**config.mk**
```make
export PLATFORM = asap7
export DESIGN_NAME = fifo_wr_arbiter
export DESIGN_NICKNAME = d
export VERILOG_FILES = /design/src/rtl/fifo_wr_arbiter.sv
export SDC_FILE = /design/constraint.sdc
export NUM_CORES = 1
export LEC_CHECK = 0
export ABC_CLOCK_PERIOD_IN_PS = 260
export BUFFER_PORTS_ARGS = -buffer_cell BUFx2_ASAP7_75t_R
export CORE_MARGIN = 1.5
export CORE_UTILIZATION = 35
export CORNER = BC
export DETAILED_ROUTE_END_ITERATION = 7
export PLACE_DENSITY_LB_ADDON = 0.12
export REMOVE_ABC_BUFFERS = 1
export SETUP_SLACK_MARGIN = 10.0
export SYNTH_ARGS = -nofsm -noshare
export SYNTH_HDL_FRONTEND = slang
export SYNTH_SLANG_ARGS = --single-unit
```
**constraint.sdc**
```tcl
# times in ps, capacitances in fF
create_clock -name wr_clk -period 260 [get_ports wr_clk]
set_input_delay 26 -clock wr_clk [delete_from_list [all_inputs] [get_ports wr_clk]]
set_output_delay 26 -clock wr_clk [all_outputs]
set_load 0.5 [all_outputs]
```
**src/rtl/fifo_wr_arbiter.sv**
```systemverilog
// fifo_wr_arbiter: round-robin owner of the async FIFO write port.
//
// NREQ = 2**ID_W requesters, all in the write clock domain, share a single
// FIFO write port. A granted word is written for one cycle. The FIFO's
// registered overflow flag is then checked. A rejected word is retried after
// RETRY_WAIT cycles of back-off. It is dropped after MAX_RETRY retries. The
// owner of each word gets a one-cycle ack or drop pulse.
//
// Ports:
//   wr_clk         write-domain clock (posedge)
//   init           synchronous active-high reset, overrides everything
//   req            per-requester request, held until own ack/drop
//   req_data       packed request data, requester i at [i*WORDSIZE +: WORDSIZE]
//   ack / drop     one-cycle per-requester result pulses
//   fifo_data_in   FIFO data_in
//   fifo_write_en  FIFO write_en
//   fifo_overflow  FIFO overflow (valid in the cycle after a write)
//   grant_id       current or last granted requester
//   busy           FSM not in IDLE
//   wr_count       accepted-word counter (wraps)

// Per-requester slice: eligibility mask and result pulse decode.
module fifo_wr_arb_lane #(
  parameter int ID_W = 2,
  parameter int LANE = 0
) (
  input  logic            req,
  input  logic            ack_q,
  input  logic            drop_q,
  input  logic            ack_fire,
  input  logic            drop_fire,
  input  logic [ID_W-1:0] grant_id,
  output logic            elig,
  output logic            ack_d,
  output logic            drop_d
);
  logic sel;

  assign sel    = (grant_id == ID_W'(LANE));
  // A requester still sees its own req high during its ack/drop cycle.
  // Masking it here stops the same word being written twice.
  assign elig   = req & ~ack_q & ~drop_q;
  assign ack_d  = ack_fire & sel;
  assign drop_d = drop_fire & sel;
endmodule

module fifo_wr_arbiter #(
  parameter  int ID_W       = 2,
  parameter  int WORDSIZE   = 8,
  parameter  int RETRY_WAIT = 4,
  parameter  int MAX_RETRY  = 7,
  localparam int NREQ       = 1 << ID_W
) (
  input  logic                     wr_clk,
  input  logic                     init,
  input  logic [NREQ-1:0]          req,
  input  logic [NREQ*WORDSIZE-1:0] req_data,
  output logic [NREQ-1:0]          ack,
  output logic [NREQ-1:0]          drop,
  output logic [WORDSIZE-1:0]      fifo_data_in,
  output logic                     fifo_write_en,
  input  logic                     fifo_overflow,
  output logic [ID_W-1:0]          grant_id,
  output logic                     busy,
  output logic [15:0]              wr_count
);
  localparam int RC_W = (MAX_RETRY > 0) ? $clog2(MAX_RETRY + 1) : 1;
  localparam int WC_W = (RETRY_WAIT > 1) ? $clog2(RETRY_WAIT) : 1;

  typedef enum logic [1:0] {S_IDLE, S_WRITE, S_CHECK, S_BACKOFF} state_t;

  state_t              state_q, state_d;
  logic [ID_W-1:0]     rr_ptr_q, rr_ptr_d;
  logic [RC_W-1:0]     retry_cnt_q, retry_cnt_d;
  logic [WC_W-1:0]     wait_cnt_q, wait_cnt_d;
  logic [NREQ-1:0]     ack_q, ack_d;
  logic [NREQ-1:0]     drop_q, drop_d;
  logic                fifo_we_q, fifo_we_d;
  logic [WORDSIZE-1:0] fifo_data_q, fifo_data_d;
  logic [ID_W-1:0]     grant_id_q, grant_id_d;
  logic                busy_q, busy_d;
  logic [15:0]         wr_count_q, wr_count_d;

  logic [NREQ-1:0]     elig;
  logic                ack_fire, drop_fire;
  logic                pick_vld;
  logic [ID_W-1:0]     pick_id;

  for (genvar g = 0; g < NREQ; g++) begin : g_lane
    fifo_wr_arb_lane #(.ID_W(ID_W), .LANE(g)) u_lane (
      .req      (req[g]),
      .ack_q    (ack_q[g]),
      .drop_q   (drop_q[g]),
      .ack_fire (ack_fire),
      .drop_fire(drop_fire),
      .grant_id (grant_id_q),
      .elig     (elig[g]),
      .ack_d    (ack_d[g]),
      .drop_d   (drop_d[g])
    );
  end

  // Round-robin search starting at rr_ptr. The loop walks from the farthest
  // offset to the nearest, so the nearest eligible requester wins.
  always_comb begin
    logic [ID_W-1:0] idx;
    idx      = '0;
    pick_vld = 1'b0;
    pick_id  = rr_ptr_q;
    for (int i = NREQ - 1; i >= 0; i--) begin
      idx = rr_ptr_q + ID_W'(i);
      if (elig[idx]) begin
        pick_vld = 1'b1;
        pick_id  = idx;
      end
    end
  end

  // State register (all flops)
  always_ff @(posedge wr_clk) begin
    if (init) begin
      state_q     <= S_IDLE;
      rr_ptr_q    <= '0;
      retry_cnt_q <= '0;
      wait_cnt_q  <= '0;
      ack_q       <= '0;
      drop_q      <= '0;
      fifo_we_q   <= 1'b0;
      fifo_data_q <= '0;
      grant_id_q  <= '0;
      busy_q      <= 1'b0;
      wr_count_q  <= '0;
    end else begin
      state_q     <= state_d;
      rr_ptr_q    <= rr_ptr_d;
      retry_cnt_q <= retry_cnt_d;
      wait_cnt_q  <= wait_cnt_d;
      ack_q       <= ack_d;
      drop_q      <= drop_d;
      fifo_we_q   <= fifo_we_d;
      fifo_data_q <= fifo_data_d;
      grant_id_q  <= grant_id_d;
      busy_q      <= busy_d;
      wr_count_q  <= wr_count_d;
    end
  end

  // Next-state and datapath
  always_comb begin
    state_d     = state_q;
    rr_ptr_d    = rr_ptr_q;
    retry_cnt_d = retry_cnt_q;
    wait_cnt_d  = wait_cnt_q;
    fifo_data_d = fifo_data_q;
    grant_id_d  = grant_id_q;
    wr_count_d  = wr_count_q;
    ack_fire    = 1'b0;
    drop_fire   = 1'b0;
    case (state_q)
      S_IDLE: begin
        if (pick_vld) begin
          fifo_data_d = req_data[int'(pick_id) * WORDSIZE +: WORDSIZE];
          grant_id_d  = pick_id;
          retry_cnt_d = '0;
          state_d     = S_WRITE;
        end
      end
      S_WRITE: state_d = S_CHECK;
      S_CHECK: begin
        // fifo_overflow now holds the FIFO's verdict on the WRITE cycle.
        if (!fifo_overflow) begin
          ack_fire   = 1'b1;
          wr_count_d = wr_count_q + 16'd1;
          rr_ptr_d   = grant_id_q + ID_W'(1);
          state_d    = S_IDLE;
        end else if (retry_cnt_q == RC_W'(MAX_RETRY)) begin
          drop_fire = 1'b1;
          rr_ptr_d  = grant_id_q + ID_W'(1);
          state_d   = S_IDLE;
        end else begin
          retry_cnt_d = retry_cnt_q + RC_W'(1);
          wait_cnt_d  = WC_W'(RETRY_WAIT - 1);
          state_d     = S_BACKOFF;
        end
      end
      S_BACKOFF: begin
        if (wait_cnt_q == '0) state_d = S_WRITE;
        else                  wait_cnt_d = wait_cnt_q - WC_W'(1);
      end
      default: state_d = S_IDLE;
    endcase
  end

  // Outputs are registered from the next state. This keeps write_en aligned
  // with the WRITE cycle and busy aligned with the non-IDLE states.
  always_comb begin
    fifo_we_d = (state_d == S_WRITE);
    busy_d    = (state_d != S_IDLE);
  end

  assign ack           = ack_q;
  assign drop          = drop_q;
  assign fifo_data_in  = fifo_data_q;
  assign fifo_write_en = fifo_we_q;
  assign grant_id      = grant_id_q;
  assign busy          = busy_q;
  assign wr_count      = wr_count_q;
endmodule

```
==> results_dict.tcl, run 1 <==
set metrics [dict create \
    outcome "completed" \
    area_growth_pct 20.91 \
    setup_viol 0 \
    final_cell_mix "BUFx2, INVx1, DFFHQNx1" \
    crit_type "flip-flop to flip-flop" \
    fin_nets 393 \
    leakage_nw 25.23 \
    postCtsResizedCells 0 \
    power.density_nw_per_um2 13750 \
    cp-end-kind "flip-flop" \
    core_um2 96.05 \
    cp_data_arrival_time_ps 259 \
    wl_m2_um 299 \
    yosysSeqAreaShare_pct 38.17 \
    clock_latency_ps 41 \
    fin_util_pct 43.28 \
    max_freq_mhz 4412 \
    wl_m4_um 53 \
    netlist_area_um2 34.38 \
    die_area_um2 166.7 \
    ant_nets 0 \
    track_usage_pct 5.394 \
    post-place-cells 419 \
    numPortBuffers 74 \
    fin_cells 425 \
    drt_iter0_drc 55 \
    die_h_um 12.91 \
    worstPathMaxFanout 5 \
    start_util_pct 35.79 \
    wl_per_cell_um 1.762 \
    routed_wl_um 749 \
    io_pins 75 \
    grt_pass1_wl_um 1161 \
    fin_skew_ps 3.663 \
    drcViolationCount 0 \
    final_common_cell "BUFx2" \
    min_period_ps 226.7 \
    clk_pin_slew_worst_paths_ps 28 \
    num_vias 2633 \
    die_w_um 12.91 \
    drt_first_pass_iters 4 \
    netlist.area_leader.share_pct 38.17 \
    dpl.hpwl_um 581.3 \
    numCtsBuffers 5 \
    antenna_cells 0 \
    cp-start-kind "flip-flop" \
    grt.overflow.total 0 \
    ys_ff_latch 45 \
    clock-sinks 45 \
    timing.final.crit_share_pct 87.18 \
    m3_length_um 324 \
    clockBufferDepth 2 \
    yosys.area.top_type "DFFHQNx1" \
    cts_hold_buf 0 \
    slew_violations 0 \
    tritoncts "done" \
    synthArstFlopShare_pct 0 \
    final.setup.tns_ps 0 \
    cts_root_buf "BUFx2" \
    ys.flop_type "DFFHQNx1" \
    hold_class "primary input to flip-flop" \
    viasPerCell 6.195 \
    grt_max_degree 19 \
    grt_pass1_vias 2587 \
    avgSynthCellArea_um2 0.1198 \
    cp.required_ps 292 \
    place.gp.congestion 0.4990 \
    rsz0062_at_grt "no" \
    ys_top_cells_by_area "DFFHQNx1, AND3x1, INVx1" \
    relSlewSlack_pct 79.53 \
    synth_cells 287 \
    worst_slew_pin_slew_ps 65.51 \
    maxCapViolations 0 \
    synth_cell_types 30 \
    postCtsSetupRepairBufs 0 \
    vdd_ir_drop_max_mv 2.868 \
    ys_warn_count 1 \
    rows 36 \
    finalHoldViolations 0 \
    drive_gt1_share_pct 39.38 \
    cts_htree_levels 2 \
]
-- metal layers --
| metal | up-vias | part of all wire, % | GRT usage, % |
|---|---|---|---|
| M6 | 0 | 0 | 0 |
| M2 | 1346 | 40 | 11.64 |
| M4 | 59 | 7.1 | 1.939 |
| M5 | 0 | 9.5 | 3.151 |
| M3 | 140 | 43 | 9.874 |
| M7 | - | 0 | 0 |
| M1 | 1088 | - | - |
-- cell usage after synthesis, types with 2 or more instances --
cell,count
INVx1,54
DFFHQNx1,45
AND3x1,35
BUFx2,18
OA21x2,17
NAND2x1,14
AO21x1,13
AND2x2,12
OR2x2,11
OR3x1,11
AO221x1,8
NOR2x1,6
OA211x2,6
OR4x1,5
XNOR2x2,4
AO33x2,3
OAI21x1,3
OR5x1,3
XNOR2x1,3
AND4x1,2
AO22x1,2
AOI21x1,2
AOI22x1,2
NAND3x1,2
-- worst max-delay path, stage by stage, from the launching register on --
cell and delay (ps):
DFFHQNx1 46, OR3x1 25, OR5x1 36, OR5x1 44, OR5x1 39, XNOR2x1 20
NOR2x2 7
-- stage by stage --
step	worst slack, ps	power [W]	hold slack (ps)	cell area (um^2)
final	33.34	0.0005714	7.188	41.57
after global routing	26.85	0.0005901	6.839	41.57
after CTS	31.19	0.0005757	8.094	41.57
after detailed placement	32.10	0.0004515	36.92	40.97
after global placement	33.86	0.0004511	36.29	40.97
after floorplan	27.61	0.0004059	21.55	33.07
-- cell type report --
type	count	area (um^2)
clock buffers	6	0.5978
fillers	549	54.49
inverters	54	2.362
multi-input cells	170	17.58
flip-flops and latches	45	13.12
well taps	72	2.100
repair buffers	78	5.803
-- power by group --
| part | switching, W | total (W) | internal [W] |
|---|---|---|---|
| clock network | 0.0000797 | 0.000132 | 0.0000523 |
| registers | 0.0000142 | 0.000299 | 0.000285 |
| logic | 0.0000659 | 0.000140 | 0.0000741 |
| total | 0.000160 | 0.000571 | 0.000412 |
-- logic make-up after synthesis --
family,share of synthesized area (%)
compound gates,19.38
xor+xnor,3.859
buf+inv,10.69
flops,38.17
simple gates,27.91
-- flip-flops by register name, summed over array words and instances (netlist names) --
name,cells
grant_id,2
retry_cnt_q,3
fifo_data_in,8
fifo_write_en,1
drop,4
busy,1
rr_ptr_q,2
wr_count,16
ack,4
state_q,2
wait_cnt_q,2
-- path summary, 6_finish.rpt --
check	from	to	slack, ps	cells past startpoint
max reg2reg	wr_count[2]$_SDFFE_PP0P_	wr_count[15]$_SDFFE_PP0P_	33	6
min reg2reg	retry_cnt_q[2]$_SDFFE_PP0P_	retry_cnt_q[2]$_SDFFE_PP0P_	37	1
max	wr_count[2]$_SDFFE_PP0P_	wr_count[15]$_SDFFE_PP0P_	33	6
min	init	wr_count[15]$_SDFFE_PP0P_	7	2
(Power assumes the default switching activity.)
==> run 2, diff against run 1 <==
--- a/config.mk
+++ b/config.mk
@@ -7,6 +7,8 @@
 export LEC_CHECK = 0
 export ABC_CLOCK_PERIOD_IN_PS = 260
 export BUFFER_PORTS_ARGS = -buffer_cell BUFx2_ASAP7_75t_R
+export CELL_PAD_IN_SITES_DETAIL_PLACEMENT = 0
+export CELL_PAD_IN_SITES_GLOBAL_PLACEMENT = 1
 export CORE_MARGIN = 1.5
 export CORE_UTILIZATION = 35
 export CORNER = BC
==> results_dict.tcl, run 2 (synthesis results as in run 1) <==
set metrics [dict create \
    outcome "completed" \
    num_vias 2558 \
    io_pins 75 \
    grt_pass1_vias 2570 \
    antenna_cells 0 \
    max_stage_delay_ps 47 \
    critPathSlowestCell "DFFHQNx1" \
    cp-end-kind "flip-flop" \
    slew_violations 0 \
    dpl.hpwl_um 594.3 \
    drt_first_pass_iters 4 \
    leakage_nw 25.60 \
    cp_data_arrival_time_ps 262 \
    ant_nets 0 \
    setup_viol 0 \
    core_um2 96.05 \
    fin_skew_ps 4.581 \
    final_cell_mix "BUFx2, INVx1, DFFHQNx1" \
    area_growth_pct 22.05 \
    drive_gt1_share_pct 39.72 \
    p_switching_w 0.0001705 \
    min_period_ps 230.4 \
    die_w_um 12.91 \
    cts_hold_buf 0 \
    m3_length_um 318 \
    largest_reg_flops 16 \
    max_freq_mhz 4339 \
    wl_per_cell_um 1.785 \
    routed_wl_um 762 \
    worst_slew_pin_slew_ps 63.69 \
    post-place-cells 419 \
    rsz0062_at_grt "no" \
    tritoncts "done" \
    wl_m4_um 51 \
    finalHoldViolations 0 \
    grt.overflow.total 0 \
    switching_share_pct 27.54 \
    rows 36 \
    viasPerCell 5.991 \
    hold_class "primary input to flip-flop" \
    fin_nets 393 \
    cp-start-kind "flip-flop" \
    cp.required_ps 292 \
    total_power_w 0.0006190 \
    grt_max_degree 17 \
    power_frac_clock_pct 28.9 \
    clock_latency_ps 42 \
    min_path_cells 2 \
    power_frac_seq_pct 48.4 \
    numCtsBuffers 5 \
    relSlewSlack_pct 80.10 \
    crit_chain "OR3x1 -> OR5x1 -> OR5x1 -> OR5x1 -> XNOR2x1 -> NOR2x2" \
    worstPathMaxFanout 5 \
    cpMostUsedCell "OR5x1" \
    cts_htree_levels 2 \
    postCtsSetupRepairBufs 0 \
    track_usage_pct 5.692 \
    final.setup.tns_ps 0 \
    power.internal_w 0.0004485 \
    final_common_cell "BUFx2" \
    clock-sinks 45 \
    die_h_um 12.91 \
    place.gp.congestion 0.5256 \
    clockBufferDepth 2 \
    grt_pass1_wl_um 1226 \
    crit_type "flip-flop to flip-flop" \
    drt_iter0_drc 99 \
    start_util_pct 35.79 \
    vdd_ir_drop_max_mv 3.696 \
    maxCapViolations 0 \
    numPortBuffers 74 \
    wl_m2_um 323 \
    rr_worst_depth 6 \
    cts_root_buf "BUFx2" \
    drcViolationCount 0 \
    postCtsResizedCells 0 \
    dr.max_layer_used "M5" \
    fin_cells 427 \
    pwr-share-comb_pct 22.7 \
    power.density_nw_per_um2 14750 \
    clk_pin_slew_worst_paths_ps 32 \
    die_area_um2 166.7 \
    n_fill_cell 553 \
    timing.final.crit_share_pct 88.63 \
]
## run 2: routing by layer
| metal | up-vias | GRT usage, % |
|---|---|---|
| M1 | 1089 | - |
| M2 | 1279 | 12.70 |
| M3 | 129 | 10.31 |
| M4 | 61 | 1.796 |
| M5 | 0 | 3.250 |
| M6 | 0 | 0 |
| M7 | - | 0 |
## run 2: layout make-up
type	instances	area [um^2]	area share, %
multi-input cells	170	17.58	41.90
well taps	72	2.100	5.003
clock inverters	1	0.07290	0.1737
clock buffers	7	0.9185	2.189
inverters	54	2.362	5.629
flip-flops and latches	45	13.12	31.27
repair buffers	78	5.803	13.83
## run 2: final timing paths
kind                                             startpoint                     endpoint  slack (ps)
worst max-delay path               wr_count[2]$_SDFFE_PP0P_    wr_count[15]$_SDFFE_PP0P_          30
worst min-delay path                                   init    wr_count[15]$_SDFFE_PP0P_           7
worst max register to register     wr_count[2]$_SDFFE_PP0P_    wr_count[15]$_SDFFE_PP0P_          30
worst min register to register  retry_cnt_q[2]$_SDFFE_PP0P_  retry_cnt_q[2]$_SDFFE_PP0P_          38
## run 2: worst max-delay path, delay by kind of cell (launching register included)
kind / cells / cell delay (ps)
xor gates and xnor gates: 1 / 20
and+or+nand+nor: 5 / 152
DFF: 1 / 47
## run 2: through the flow
| step | worst slack [ps] | hold WS, ps | instance area, um^2 | utilization (%) |
|---|---|---|---|---|
| CTS | 28.42 | 5.598 | 41.96 | 43.69 |
| finish | 29.56 | 7.212 | 41.96 | 43.69 |
| detailed placement | 31.26 | 37.26 | 40.97 | 42.65 |
| floorplan | 27.61 | 21.55 | 33.07 | - |
| global route | 22.30 | 5.281 | 41.96 | 43.69 |
| global placement | 33.79 | 36.54 | 40.97 | 42.65 |
## run 2: power by group through the flow
stage / clock, W / sequential [W] / combinational (W)
after floorplan: 0 / 0.000308 / 0.0000977
after global placement: 0 / 0.000310 / 0.000142
after detailed placement: 0 / 0.000310 / 0.000141
after CTS: 0.000184 / 0.000300 / 0.000142
after global routing: 0.000191 / 0.000301 / 0.000149
final: 0.000179 / 0.000299 / 0.000140
==> run 3, diff against run 2 <==
--- a/config.mk
+++ b/config.mk
@@ -5,7 +5,7 @@
 export SDC_FILE = /design/constraint.sdc
 export NUM_CORES = 1
 export LEC_CHECK = 0
-export ABC_CLOCK_PERIOD_IN_PS = 260
+export ABC_CLOCK_PERIOD_IN_PS = 258
 export BUFFER_PORTS_ARGS = -buffer_cell BUFx2_ASAP7_75t_R
 export CELL_PAD_IN_SITES_DETAIL_PLACEMENT = 0
 export CELL_PAD_IN_SITES_GLOBAL_PLACEMENT = 1
@@ -14,6 +14,7 @@
 export CORNER = BC
 export DETAILED_ROUTE_END_ITERATION = 7
 export PLACE_DENSITY_LB_ADDON = 0.12
+export RECOVER_POWER = 25
 export REMOVE_ABC_BUFFERS = 1
 export SETUP_SLACK_MARGIN = 10.0
 export SYNTH_ARGS = -nofsm -noshare
==> constraint.sdc (replaced) <==
# times in ps, capacitances in fF
create_clock -name wr_clk -period 258 [get_ports wr_clk]
set_input_delay 25.8 -clock wr_clk [delete_from_list [all_inputs] [get_ports wr_clk]]
set_output_delay 25.8 -clock wr_clk [all_outputs]
set_load 0.5 [all_outputs]
==> results_dict.tcl, run 3 (synthesis results as in run 1) <==
set metrics [dict create \
    wl_m2_um 319 \
    crit_type "flip-flop to flip-flop" \
    final_common_cell "BUFx2" \
    track_usage_pct 5.599 \
    die_area_um2 166.7 \
    fin_skew_ps 4.498 \
    cts_root_buf "BUFx2" \
    relSlewSlack_pct 79.82 \
    num_vias 2586 \
    crit_chain "OR3x1 -> OR5x1 -> OR5x1 -> OR5x1 -> XNOR2x1 -> NOR2x2" \
    cp-start-kind "flip-flop" \
    rr_worst_depth 6 \
    cp.required_ps 291 \
    slew_violations 0 \
    pre_cts_ws_ps 29.33 \
    maxCapViolations 0 \
    leakage_nw 25.60 \
    critPathSlowestCell "DFFHQNx1" \
    post-place-cells 419 \
    grtUsagem2_pct 12.35 \
    wl_m4_um 43 \
    r2r_end "wr_count[15]$_SDFFE_PP0P_" \
    drt_iter0_drc 75 \
    clock-sinks 45 \
    timing.final.crit_share_pct 89.24 \
    area_growth_pct 22.05 \
    cts_htree_levels 2 \
    viasPerCell 6.056 \
    rows 36 \
    grt.overflow.total 0 \
    min_period_ps 230.2 \
    die_w_um 12.91 \
    cpMostUsedCell "OR5x1" \
    setup_viol 0 \
    postCtsResizedCells 0 \
    antenna_cells 0 \
    setup_ws_ps 27.77 \
    cp-endpoint "wr_count[15]$_SDFFE_PP0P_" \
    dpl.hpwl_um 591.1 \
    hold_class "primary input to flip-flop" \
    power.density_nw_per_um2 14890 \
    top_usage_layer "M2" \
    clk_pin_slew_worst_paths_ps 33 \
    worstPathMaxFanout 5 \
    rsz0062_at_grt "no" \
    crit_path_start "wr_count[2]$_SDFFE_PP0P_" \
    grt_use_m4_pct 1.676 \
    start_util_pct 35.79 \
    place.gp.congestion 0.5352 \
    routed_wl_um 757 \
    drt_first_pass_iters 3 \
    die_h_um 12.91 \
    cts_hold_buf 0 \
    drive_gt1_share_pct 39.72 \
    numPortBuffers 74 \
    fin_nets 393 \
    io_pins 75 \
    wl_per_cell_um 1.773 \
    cp-end-kind "flip-flop" \
    r2r-start "wr_count[2]$_SDFFE_PP0P_" \
    drcViolationCount 0 \
    worst_slew_pin_slew_ps 64.56 \
    largest_reg_flops 16 \
    holdWs_ps 5.875 \
    fin_cells 427 \
    ant_nets 0 \
    numCtsBuffers 5 \
    vdd_ir_drop_max_mv 3.478 \
    grt_pass1_wl_um 1215 \
    final_cell_mix "BUFx2, INVx1, DFFHQNx1" \
    cp_data_arrival_time_ps 263 \
    max_freq_mhz 4343 \
    final.setup.tns_ps 0 \
    postCtsSetupRepairBufs 0 \
    clock_latency_ps 42 \
    core_um2 96.05 \
    m3_length_um 323 \
    grt_pass1_vias 2583 \
    finalHoldViolations 0 \
    clockBufferDepth 2 \
    rrSetupSlack_ps 28 \
    max_stage_delay_ps 47 \
    grt_max_degree 17 \
    m3_usage_pct 10.37 \
    outcome "completed" \
    tritoncts "done" \
]
-- run 3: cell counts in the layout (fill, tap and decap cells not counted) --
Identical to the previous run, type by type.
-- run 3: routing by layer --
metal	vias to the layer above	share of wire, %
M1	1091	-
M2	1317	42
M3	115	43
M4	59	5.7
M5	2	9.2
M6	2	0
M7	-	0
-- run 3: critical path, delay by kind of cell (launching register included) --
kind / cells / cell delay [ps]
xor gates and xnor gates: 1 / 20
and+or+nand+nor: 5 / 153
DFF: 1 / 47
-- run 3: cell type report --
class	instances	area [um^2]
fillers	533	54.09
multi-input cells	170	17.58
flip-flops and latches	45	13.12
repair buffers	78	5.803
inverters	54	2.362
well taps	72	2.100
clock buffers	7	0.9185
clock inverters	1	0.07290
-- run 3: through the flow --
step	total power, W	util, %	area, um^2
2_1_floorplan	0.0004090	-	33.07
3_3_place_gp	0.0004553	42.65	40.97
3_5_place_dp	0.0004546	42.65	40.97
4_1_cts	0.0006300	43.69	41.96
5_1_grt	0.0006468	43.69	41.96
6_report	0.0006249	43.69	41.96
-- run 3: worst min-delay path by stage --
stage	start	slack [ps]	cells after the start	end
final	init	6	2	wr_count[15]$_SDFFE_PP0P_
after global routing	init	5	2	wr_count[15]$_SDFFE_PP0P_
after CTS	init	6	2	wr_count[15]$_SDFFE_PP0P_
after detailed placement	retry_cnt_q[2]$_SDFFE_PP0P_	37	1	retry_cnt_q[2]$_SDFFE_PP0P_
after global placement	retry_cnt_q[2]$_SDFFE_PP0P_	37	1	retry_cnt_q[2]$_SDFFE_PP0P_
after floorplan	init	21	1	wr_count[15]$_SDFFE_PP0P_
-- run 3: power breakdown --
group          switching, W  internal (W)
clock network     0.0000923     0.0000897
logic             0.0000664     0.0000747
registers         0.0000142      0.000288
total              0.000173      0.000452
